### src/rtl/fifo_tx_scheduler.sv
// rtl/fifo_tx_scheduler.sv - CPU-to-FIFO write path and FIFO-to-UART byte scheduler with optional inter-byte gap.
module fifo_tx_scheduler #(
   parameter int GAP_CYCLES = 0
) (
   input  logic        clock,
   input  logic        reset,
   input  logic        enable,
   input  logic        cpu_write,
   input  logic [7:0]  cpu_data,
   input  logic        flush,
   input  logic        clear_overflow,
   input  logic        fifo_full,
   input  logic        fifo_empty,
   input  logic [7:0]  fifo_rdata,
   input  logic        tx_busy,
   output logic        fifo_write,
   output logic [7:0]  fifo_wdata,
   output logic        fifo_read,
   output logic        fifo_clear,
   output logic        tx_start,
   output logic [7:0]  tx_data,
   output logic        cpu_ready,
   output logic        overflow,
   output logic [15:0] sent_count
);

   typedef enum logic [2:0] {
      IDLE,
      POP,
      LOAD,
      WAIT_ACK,
      WAIT_DONE,
      GAP
   } state_t;

   localparam logic [7:0] GAP_LOAD = (GAP_CYCLES == 0) ? 8'd0 : 8'(GAP_CYCLES - 1);

   state_t     state;
   state_t     state_next;
   logic [7:0] gap_cnt;
   logic [7:0] gap_next;

   assign fifo_write = cpu_write & ~fifo_full & ~fifo_clear;
   assign fifo_wdata = cpu_data;
   assign cpu_ready  = ~fifo_full;

   always_comb begin
      state_next = state;
      gap_next   = gap_cnt;
      fifo_read  = 1'b0;
      fifo_clear = 1'b0;
      tx_start   = 1'b0;
      case (state)
         IDLE: begin
            if (flush) begin
               fifo_clear = 1'b1;
            end else if (enable && !fifo_empty) begin
               fifo_read  = 1'b1;
               state_next = POP;
            end
         end
         POP: state_next = LOAD;
         LOAD: begin
            tx_start   = 1'b1;
            state_next = WAIT_ACK;
         end
         WAIT_ACK: begin
            if (tx_busy) state_next = WAIT_DONE;
         end
         WAIT_DONE: begin
            if (!tx_busy) begin
               if (GAP_CYCLES == 0) begin
                  state_next = IDLE;
               end else begin
                  gap_next   = GAP_LOAD;
                  state_next = GAP;
               end
            end
         end
         GAP: begin
            if (gap_cnt == 8'd0) state_next = IDLE;
            else                 gap_next   = gap_cnt - 8'd1;
         end
         default: state_next = IDLE;
      endcase
      // Pulses stay low while reset is held, so a byte popped before reset is never started.
      if (reset) begin
         fifo_read  = 1'b0;
         fifo_clear = 1'b0;
         tx_start   = 1'b0;
      end
   end

   always_ff @(posedge clock) begin
      if (reset) begin
         state      <= IDLE;
         gap_cnt    <= 8'd0;
         tx_data    <= 8'h00;
         overflow   <= 1'b0;
         sent_count <= 16'h0000;
      end else begin
         state   <= state_next;
         gap_cnt <= gap_next;
         // Non-showahead read data is valid during POP, so tx_data is ready for the start pulse.
         if (state == POP) tx_data <= fifo_rdata;
         if (state == LOAD) sent_count <= sent_count + 16'd1;
         if (cpu_write && fifo_full) overflow <= 1'b1;
         else if (clear_overflow)    overflow <= 1'b0;
      end
   end

endmodule

### config.mk
export PLATFORM = asap7
export DESIGN_NAME = fifo_tx_scheduler
export DESIGN_NICKNAME = d
export VERILOG_FILES = /design/src/rtl/fifo_tx_scheduler.sv
export SDC_FILE = /design/constraint.sdc
export NUM_CORES = 1
export LEC_CHECK = 0
export ABC_CLOCK_PERIOD_IN_PS = 370
export BUFFER_PORTS_ARGS = -buffer_cell BUFx2_ASAP7_75t_R
export CAP_MARGIN = 25
export CORE_UTILIZATION = 48
export CORNER = TC
export CTS_CLUSTER_DIAMETER = 25
export DETAILED_ROUTE_END_ITERATION = 7
export GPL_TIMING_DRIVEN = 1
export PLACE_DENSITY_LB_ADDON = 0.25
export SETUP_SLACK_MARGIN = 5.0
export SLEW_MARGIN = 20
export SYNTH_ARGS = -nofsm -noshare
export SYNTH_HDL_FRONTEND = slang
export SYNTH_SLANG_ARGS = --single-unit
### constraint.sdc
# times in ps, capacitances in fF
create_clock -name clock -period 370 [get_ports clock]
set_input_delay 0 -clock clock [delete_from_list [all_inputs] [get_ports clock]]
set_output_delay 0 -clock clock [all_outputs]
set_load 1 [all_outputs]
==> flow_metrics.tcl, run 1 <==
set metrics [dict create \
    status "finished, final reports clean" \
    ys_types 30 \
    nets 289 \
    rr_worst_depth 6 \
    fin_crit_sh_pct 84.9 \
    dieArea_sq_um 86.5 \
    grtUsageTotal_pct 6.43 \
    final_antenna_net_count 0 \
    cellLeakagePower_nw 29.5 \
    worst_slew_pin_slew_ps 143 \
    dp_slack_ps 54.4 \
    required_ps 411 \
    rows 26 \
    yosysMostFrequentCell "INVx1" \
    grt_overflow_total 0 \
    synthFlopType "DFFHQNx1" \
    post_cts_resized 0 \
    cts_buffer_depth 2 \
    fin_ws_ps 56.0 \
    grt_max_degree 22 \
    internal-power_mw 0.221 \
    critPathLaunch "state[2]$_SDFFE_PP0P_" \
    end_kind "register" \
    grt_pass1_wl_um 733 \
    cts_buffers 5 \
    synthArstFlopShare_pct 0 \
    cp.arrival_ps 355 \
    finalSetupTns_ps 0 \
    synth.top_cells.by_count "39 x INVx1, 36 x DFFHQNx1, 14 x BUFx2, 13 x NAND2x1, 12 x OR3x1" \
    cts_tree "built" \
    die_w_um 9.30 \
    synth_seq_area_share_pct 41.0 \
    p_per_area_nw_per_um2 9990 \
    max-cap-violations 0 \
    finalPower_mw 0.316 \
    p_switching_mw 0.0952 \
    max_slew_margin_pct 55.4 \
    clk_latency_ps 52 \
    cts_sinks 36 \
    drt_pass1_iterations 4 \
    finalHoldViolCount 0 \
    timing.rr.start "state[2]$_SDFFE_PP0P_" \
    power_frac_seq_pct 49.8 \
    routed_wl_um 443 \
    vias_per_cell 5.86 \
    insertedDiodeCount 0 \
    swShare_pct 30.1 \
    cts_setup_buffers 0 \
    place_hpwl_um 319 \
    synth.largest_area_cell "DFFHQNx1" \
    core-area_sq_um 50.8 \
    yosysWarningCount 1 \
    start_util_pct 50.4 \
    synth-seq-cells 36 \
    max_freq_mhz 3180 \
    drc 0 \
    yosys-top-cells-area "DFFHQNx1 41%, INVx1 6.7%, NAND2x1 4.4%" \
    area_delta_synth_final_pct 23.7 \
    die_height_um 9.30 \
    critPathLaunchType "register" \
    drive_gt1_share_pct 42.4 \
    wire_per_inst_um 1.40 \
    hold_buffers 22 \
    drt_iter0_drc 36 \
    power_frac_clock_pct 20.3 \
    rr_endpoint "sent_count[7]$_SDFFE_PP0P_" \
    synthesis.instances 202 \
    crit_fanout 8 \
    max-vdd-ir-drop_mv 2.45 \
    syn_area_sq_um 25.6 \
    synth.avg_cell_area_sq_um 0.127 \
    htreeDepth 2 \
    endpoint "sent_count[7]$_SDFFE_PP0P_" \
    layout_min_cycle_time_ps 314 \
    routed-via-count 1853 \
    synth_top_area_share_pct 41.0 \
    first_global_vias 1758 \
    r2r_setup_slack_ps 56 \
    setup_viol_count_final 0 \
    portBuffers 46 \
    syn_nets 227 \
    hold_class "in2out" \
    holdWs_ps 0.0236 \
    criticalPathCategory "reg2reg" \
    fin_skew_ps 4.30 \
    root_buffer "BUFx2" \
    combPwrFrac_pct 30.0 \
    gp_congestion 0.517 \
    clk_pin_slew_ps 31 \
    grt_setup_unrepaired "false" \
    ios 63 \
    slew_viol_final 0 \
]
[critical path, cell delays in order, from the launching register on]
cell      delay, ps
DFFHQNx1         84
NAND2x2          19
OR5x1            72
BUFx3            35
OR5x1            57
XNOR2x1          15
AND2x2           21
[registers in the layout, summed over array words and instances (netlist names)]
signal and count:
gap_cnt 8, sent_count 16, state 3, overflow 1
tx_data 8
[cell type report]
cell class / count / area, sq um
fill: 264 / 19.1
multi-input combinational: 111 / 12.1
sequential: 36 / 10.5
timing repair buffer: 71 / 5.22
inverter: 39 / 1.71
tap: 52 / 1.52
clock buffer: 7 / 0.642
[layout by cell type, fill, tap and decap left out, types with 8 or more instances in the layout]
| cell type | netlist | layout |
|---|---|---|
| AND2x2 | 11 | 11 |
| AND3x1 | 10 | 10 |
| BUFx2 | 14 | 74 |
| DFFHQNx1 | 36 | 36 |
| INVx1 | 39 | 39 |
| NAND2x1 | 13 | 13 |
| NOR2x1 | 8 | 8 |
| OA211x2 | 9 | 9 |
| OR3x1 | 12 | 12 |
[how the worst min path moves through the flow]
stage	from	to	slack, ps	cells past startpoint
floorplan	fifo_full	cpu_ready	7	1
global route	cpu_data[5]	fifo_wdata[5]	0.03	0
global placement	cpu_data[4]	fifo_wdata[4]	0.02	0
finish	cpu_data[3]	fifo_wdata[3]	0.02	0
detailed placement	cpu_data[4]	fifo_wdata[4]	0.02	0
CTS	cpu_data[4]	fifo_wdata[4]	0.02	0
[metal layers]
layer	vias up	part of all wire (%)	wire, um	global-route usage, %
M1	767	-	-	-
M3	82	42	186	11.1
M7	-	0	0	0
M2	967	42	187	14.1
M4	37	9.9	44	3.66
M6	0	0	0	0
M5	0	5.4	24	2.94
[power groups by stage]
stage	combinational [mW]	sequential (mW)	clock, mW
after global placement	0.0902	0.163	0
after floorplan	0.0730	0.160	0
final	0.0949	0.157	0.0641
after CTS	0.0948	0.157	0.0649
after global routing	0.0997	0.158	0.0685
after detailed placement	0.0904	0.162	0
[per-stage QoR]
step	util [%]	std cells	cell area, sq um
floorplan	-	202	25.6
global placement	57.9	287	29.4
detailed placement	57.9	287	29.4
CTS	62.3	316	31.7
global route	62.3	316	31.7
finish	62.3	316	31.7
[cell families (layout without fill, tap and decap cells)]
family                    Yosys count  count (layout)  synth area share, %
and+or+nand+nor                    72              72                 26.3
buffers and inverters              55             117                 11.8
xor gates and xnor gates           13              13                 8.49
AOI/OAI and AO/OA                  26              26                 12.4
DFF                                36              36                 41.0
(Power assumes the default switching activity.)
==> run 2, diff against run 1 <==
Settings changed: ABC_CLOCK_PERIOD_IN_PS 370 to 290.
Clock period 370 ps to 290 ps, I/O delays scaled along.
==> flow_metrics.tcl, run 2 (synthesis gave the netlist of run 1 again) <==
set metrics [dict create \
    status "finished, final reports clean" \
    ios 63 \
    cts_tree "built" \
    drive_gt1_share_pct 44.3 \
    criticalPathCategory "reg2reg" \
    cts_buffer_depth 2 \
    placedCellCount 293 \
    swShare_pct 28.8 \
    first_global_vias 1743 \
    die_height_um 9.30 \
    core-area_sq_um 50.8 \
    r2r_setup_slack_ps 13 \
    n_fill_cell 267 \
    root_buffer "BUFx2" \
    area_delta_synth_final_pct 28.0 \
    final_cell_mix "75 x BUFx2, 39 x INVx1, 36 x DFFHQNx1" \
    p_per_area_nw_per_um2 13700 \
    required_ps 332 \
    max-vdd-ir-drop_mv 3.49 \
    die_w_um 9.30 \
    top_register "sent_count" \
    final_antenna_net_count 0 \
    cp.buffers_inverters 0 \
    cellLeakagePower_nw 31.5 \
    grt_max_degree 29 \
    setup_viol_count_final 0 \
    gp_congestion 0.516 \
    largest_reg_flops 16 \
    grt_pass1_wl_um 747 \
    critPathTopFamily "simple AND/OR/NAND/NOR gates" \
    crit_chain "NAND2x2 > OR5x1 > OR5x1 > OAI21x1 > AND3x2" \
    mostFrequentLayoutCell "BUFx2" \
    p_switching_mw 0.129 \
    hold_class "in2out" \
    nets 297 \
    drt_iter0_drc 14 \
    layout_min_cycle_time_ps 277 \
    portBuffers 46 \
    max_freq_mhz 3610 \
    fin_ws_ps 12.8 \
    clk_pin_slew_ps 35 \
    critPathLaunchType "register" \
    power_frac_clock_pct 26.8 \
    cp.arrival_ps 319 \
    htreeDepth 2 \
    cts_setup_buffers 0 \
    end_kind "register" \
    insertedDiodeCount 0 \
    drc 0 \
    finalHoldViolCount 0 \
    critPathMaxStageDelay_ps 70 \
    cts_sinks 36 \
    cp_common_cell "OR5x1" \
    slowest_stage "OR5x1" \
    max_slew_margin_pct 79.5 \
    routed-via-count 1879 \
    fin_crit_sh_pct 95.6 \
    vias_per_cell 5.78 \
    cts_buffers 5 \
    finalSetupTns_ps 0 \
    clk_latency_ps 54 \
    utilization_pct 64.5 \
    routed_wl_um 449 \
    top_regs "sent_count: 16 flops, gap_cnt: 8 flops, tx_data: 8 flops" \
    slew_viol_final 0 \
    rows 26 \
    internal-power_mw 0.318 \
    power_frac_seq_pct 44.2 \
    max-cap-violations 0 \
    crit_fanout 8 \
    wire_per_inst_um 1.38 \
    fin_skew_ps 6.71 \
    grt_overflow_total 0 \
    grtUsageTotal_pct 6.66 \
    start_util_pct 50.4 \
    dieArea_sq_um 86.5 \
    grt_setup_unrepaired "false" \
    dp_slack_ps 14.8 \
    drt_pass1_iterations 2 \
    holdWs_ps 0.0236 \
    combPwrFrac_pct 29.0 \
    final_cells 325 \
    worst_slew_pin_slew_ps 65.8 \
    place_hpwl_um 321 \
]
## run 2: area by class of cell
class | count | area (sq um) | share of cell area, %
clock inverters | 1 | 0.0729 | 0.223
flip-flops and latches | 36 | 10.5 | 32.0
well taps | 52 | 1.52 | 4.63
clock buffers | 7 | 1.01 | 3.07
multi-input cells | 111 | 12.1 | 36.8
inverters | 39 | 1.71 | 5.21
repair buffers | 79 | 5.89 | 18.0
## run 2: final timing paths
check | startpoint | to | cells past startpoint
setup reg to reg | state[2]$_SDFFE_PP0P_ | sent_count[14]$_SDFFE_PP0P_ | 5
hold reg to reg | gap_cnt[7]$_SDFFE_PP0P_ | gap_cnt[7]$_SDFFE_PP0P_ | 1
setup / recovery | state[2]$_SDFFE_PP0P_ | sent_count[14]$_SDFFE_PP0P_ | 5
hold / removal | cpu_data[3] | fifo_wdata[3] | 0
## run 2: power by group through the flow
stage / Clock, mW / Sequential, mW / Combinational (mW)
floorplan: 0 / 0.204 / 0.0932
global placement: 0 / 0.205 / 0.123
detailed placement: 0 / 0.204 / 0.123
CTS: 0.120 / 0.198 / 0.130
global route: 0.125 / 0.199 / 0.137
finish: 0.120 / 0.198 / 0.130
## run 2: through the flow
step	power [mW]	area (sq um)
after detailed placement	0.328	29.9
after global placement	0.327	29.9
after CTS	0.448	32.8
final	0.447	32.8
after global routing	0.460	32.8
after floorplan	0.298	25.6
## run 2: layer usage
metal | vias to the layer above | track usage [%] | wire [um]
M3 | 98 | 11.6 | 196
M6 | 0 | 0 | 0
M7 | - | 0 | 0
M1 | 783 | - | -
M5 | 0 | 2.79 | 20
M4 | 33 | 3.75 | 45
M2 | 965 | 14.7 | 187
## run 2: what timing repair did
action,4_1_cts,5_1_grt
setup endpoints to repair,0,0
endpoints found under the hold margin,17,0
hold buffers,24,0
resized for setup,0,0
==> run 3, diff against run 2 <==
Settings changed: CORE_ASPECT_RATIO set to 1.4.
==> flow_metrics.tcl, run 3 (synthesis gave the netlist of run 1 again) <==
set metrics [dict create \
    vias_per_cell 5.57 \
    cts_buffers 5 \
    max_slew_margin_pct 79.3 \
    wire_per_inst_um 1.30 \
    grt_overflow_total 0 \
    layout_min_cycle_time_ps 267 \
    place_hpwl_um 324 \
    crit_fanout 5 \
    htreeDepth 2 \
    worst_slew_pin_slew_ps 66.2 \
    mostFrequentLayoutCell "BUFx2" \
    required_ps 329 \
    fin_skew_ps 4.53 \
    gp_congestion 0.524 \
    end_kind "register" \
    p_per_area_nw_per_um2 12400 \
    root_buffer "BUFx2" \
    slowest_stage "DFFHQNx1" \
    drt_pass1_iterations 3 \
    insertedDiodeCount 0 \
    first_global_vias 1802 \
    cts_setup_buffers 0 \
    top_regs "sent_count: 16 flops, gap_cnt: 8 flops, tx_data: 8 flops" \
    hold_buffers 22 \
    max-vdd-ir-drop_mv 3.12 \
    critPathMaxStageDelay_ps 67 \
    cp.buffers_inverters 1 \
    ios 63 \
    portBuffers 46 \
    r2r_setup_slack_ps 23 \
    final_cell_mix "73 x BUFx2, 39 x INVx1, 36 x DFFHQNx1" \
    top_register "sent_count" \
    worstHoldPathCells 0 \
    cts_buffer_depth 2 \
    final_antenna_net_count 0 \
    grtUsageTotal_pct 6.46 \
    core-area_sq_um 51.1 \
    post_cts_resized 0 \
    cts_sinks 36 \
    setup_viol_count_final 0 \
    largest_reg_flops 16 \
    cp.arrival_ps 306 \
    finalHoldViolCount 0 \
    max_freq_mhz 3750 \
    grt_max_degree 29 \
    clk_latency_ps 51 \
    routed-via-count 1854 \
    die_w_um 8.17 \
    critPathTopFamily "simple AND/OR/NAND/NOR gates" \
    finalSetupTns_ps 0 \
    placedCellCount 304 \
    rr_worst_depth 6 \
    holdWs_ps 0.0217 \
    cellLeakagePower_nw 30.7 \
    grt_pass1_wl_um 729 \
    cp_num_cells 6 \
    fin_crit_sh_pct 91.9 \
    drive_gt1_share_pct 43.9 \
    critPathLaunchType "register" \
    die_height_um 10.6 \
    area_delta_synth_final_pct 27.1 \
    crit_chain "NAND2x2 > OR5x1 > BUFx3 > OR4x1 > XNOR2x1 > AND2x4" \
    utilization_pct 63.7 \
    criticalPathCategory "reg2reg" \
    drt_iter0_drc 22 \
    hold_class "in2out" \
    drc 0 \
    grt_setup_unrepaired "false" \
    max-cap-violations 0 \
    clk_pin_slew_ps 31 \
    routed_wl_um 434 \
    final_cells 333 \
    cts_tree "built" \
    dieArea_sq_um 86.9 \
    slew_viol_final 0 \
    start_util_pct 50.1 \
    status "finished, final reports clean" \
    nets 296 \
    rows 31 \
]
[run 3: cell types whose count changed in the layout (fill, tap and decap cells not counted)]
cell	change
BUFx10	-1
BUFx24	-1
BUFx3	+1
BUFx2	-2
BUFx4f	+2
INVx3	-1
[run 3: per-stage QoR]
step | worst slack [ps] | power [mW] | instance area [sq um]
floorplan | 16.7 | 0.298 | 25.6
global placement | 25.3 | 0.328 | 30.3
detailed placement | 22.0 | 0.328 | 30.3
CTS | 22.5 | 0.403 | 32.5
global route | 15.3 | 0.416 | 32.5
finish | 23.4 | 0.402 | 32.5
[run 3: power by group]
part           leakage, nW  switching, mW  total (mW)  internal, mW
registers             7.93         0.0164       0.198         0.181
clock network        0.614         0.0452      0.0753        0.0302
logic                 22.2         0.0591       0.129        0.0695
[run 3: worst paths after layout]
check                          start                          end
max            state[0]$_SDFFE_PP0P_  sent_count[10]$_SDFFE_PP0P_
min reg2reg  gap_cnt[7]$_SDFFE_PP0P_      gap_cnt[7]$_SDFFE_PP0P_
max reg2reg    state[0]$_SDFFE_PP0P_  sent_count[10]$_SDFFE_PP0P_
min                      cpu_data[2]                fifo_wdata[2]
[run 3: final cells by class]
type / count / area, sq um
multi-input cells: 111 / 12.1
inverters: 39 / 1.71
flip-flops and latches: 36 / 10.5
fillers: 295 / 18.6
well taps: 62 / 1.81
clock buffers: 7 / 0.598
repair buffers: 78 / 5.83
[run 3: metal layers]
| metal | global-route usage [%] | vias to the layer above | wire length, um |
|---|---|---|---|
| M2 | 12.4 | 939 | 151 |
| M5 | 2.80 | 4 | 26 |
| M4 | 2.99 | 43 | 36 |
| M7 | 0 | - | 0 |
| M1 | - | 781 | - |
| M3 | 13.4 | 87 | 220 |
| M6 | 0.152 | 0 | 0 |
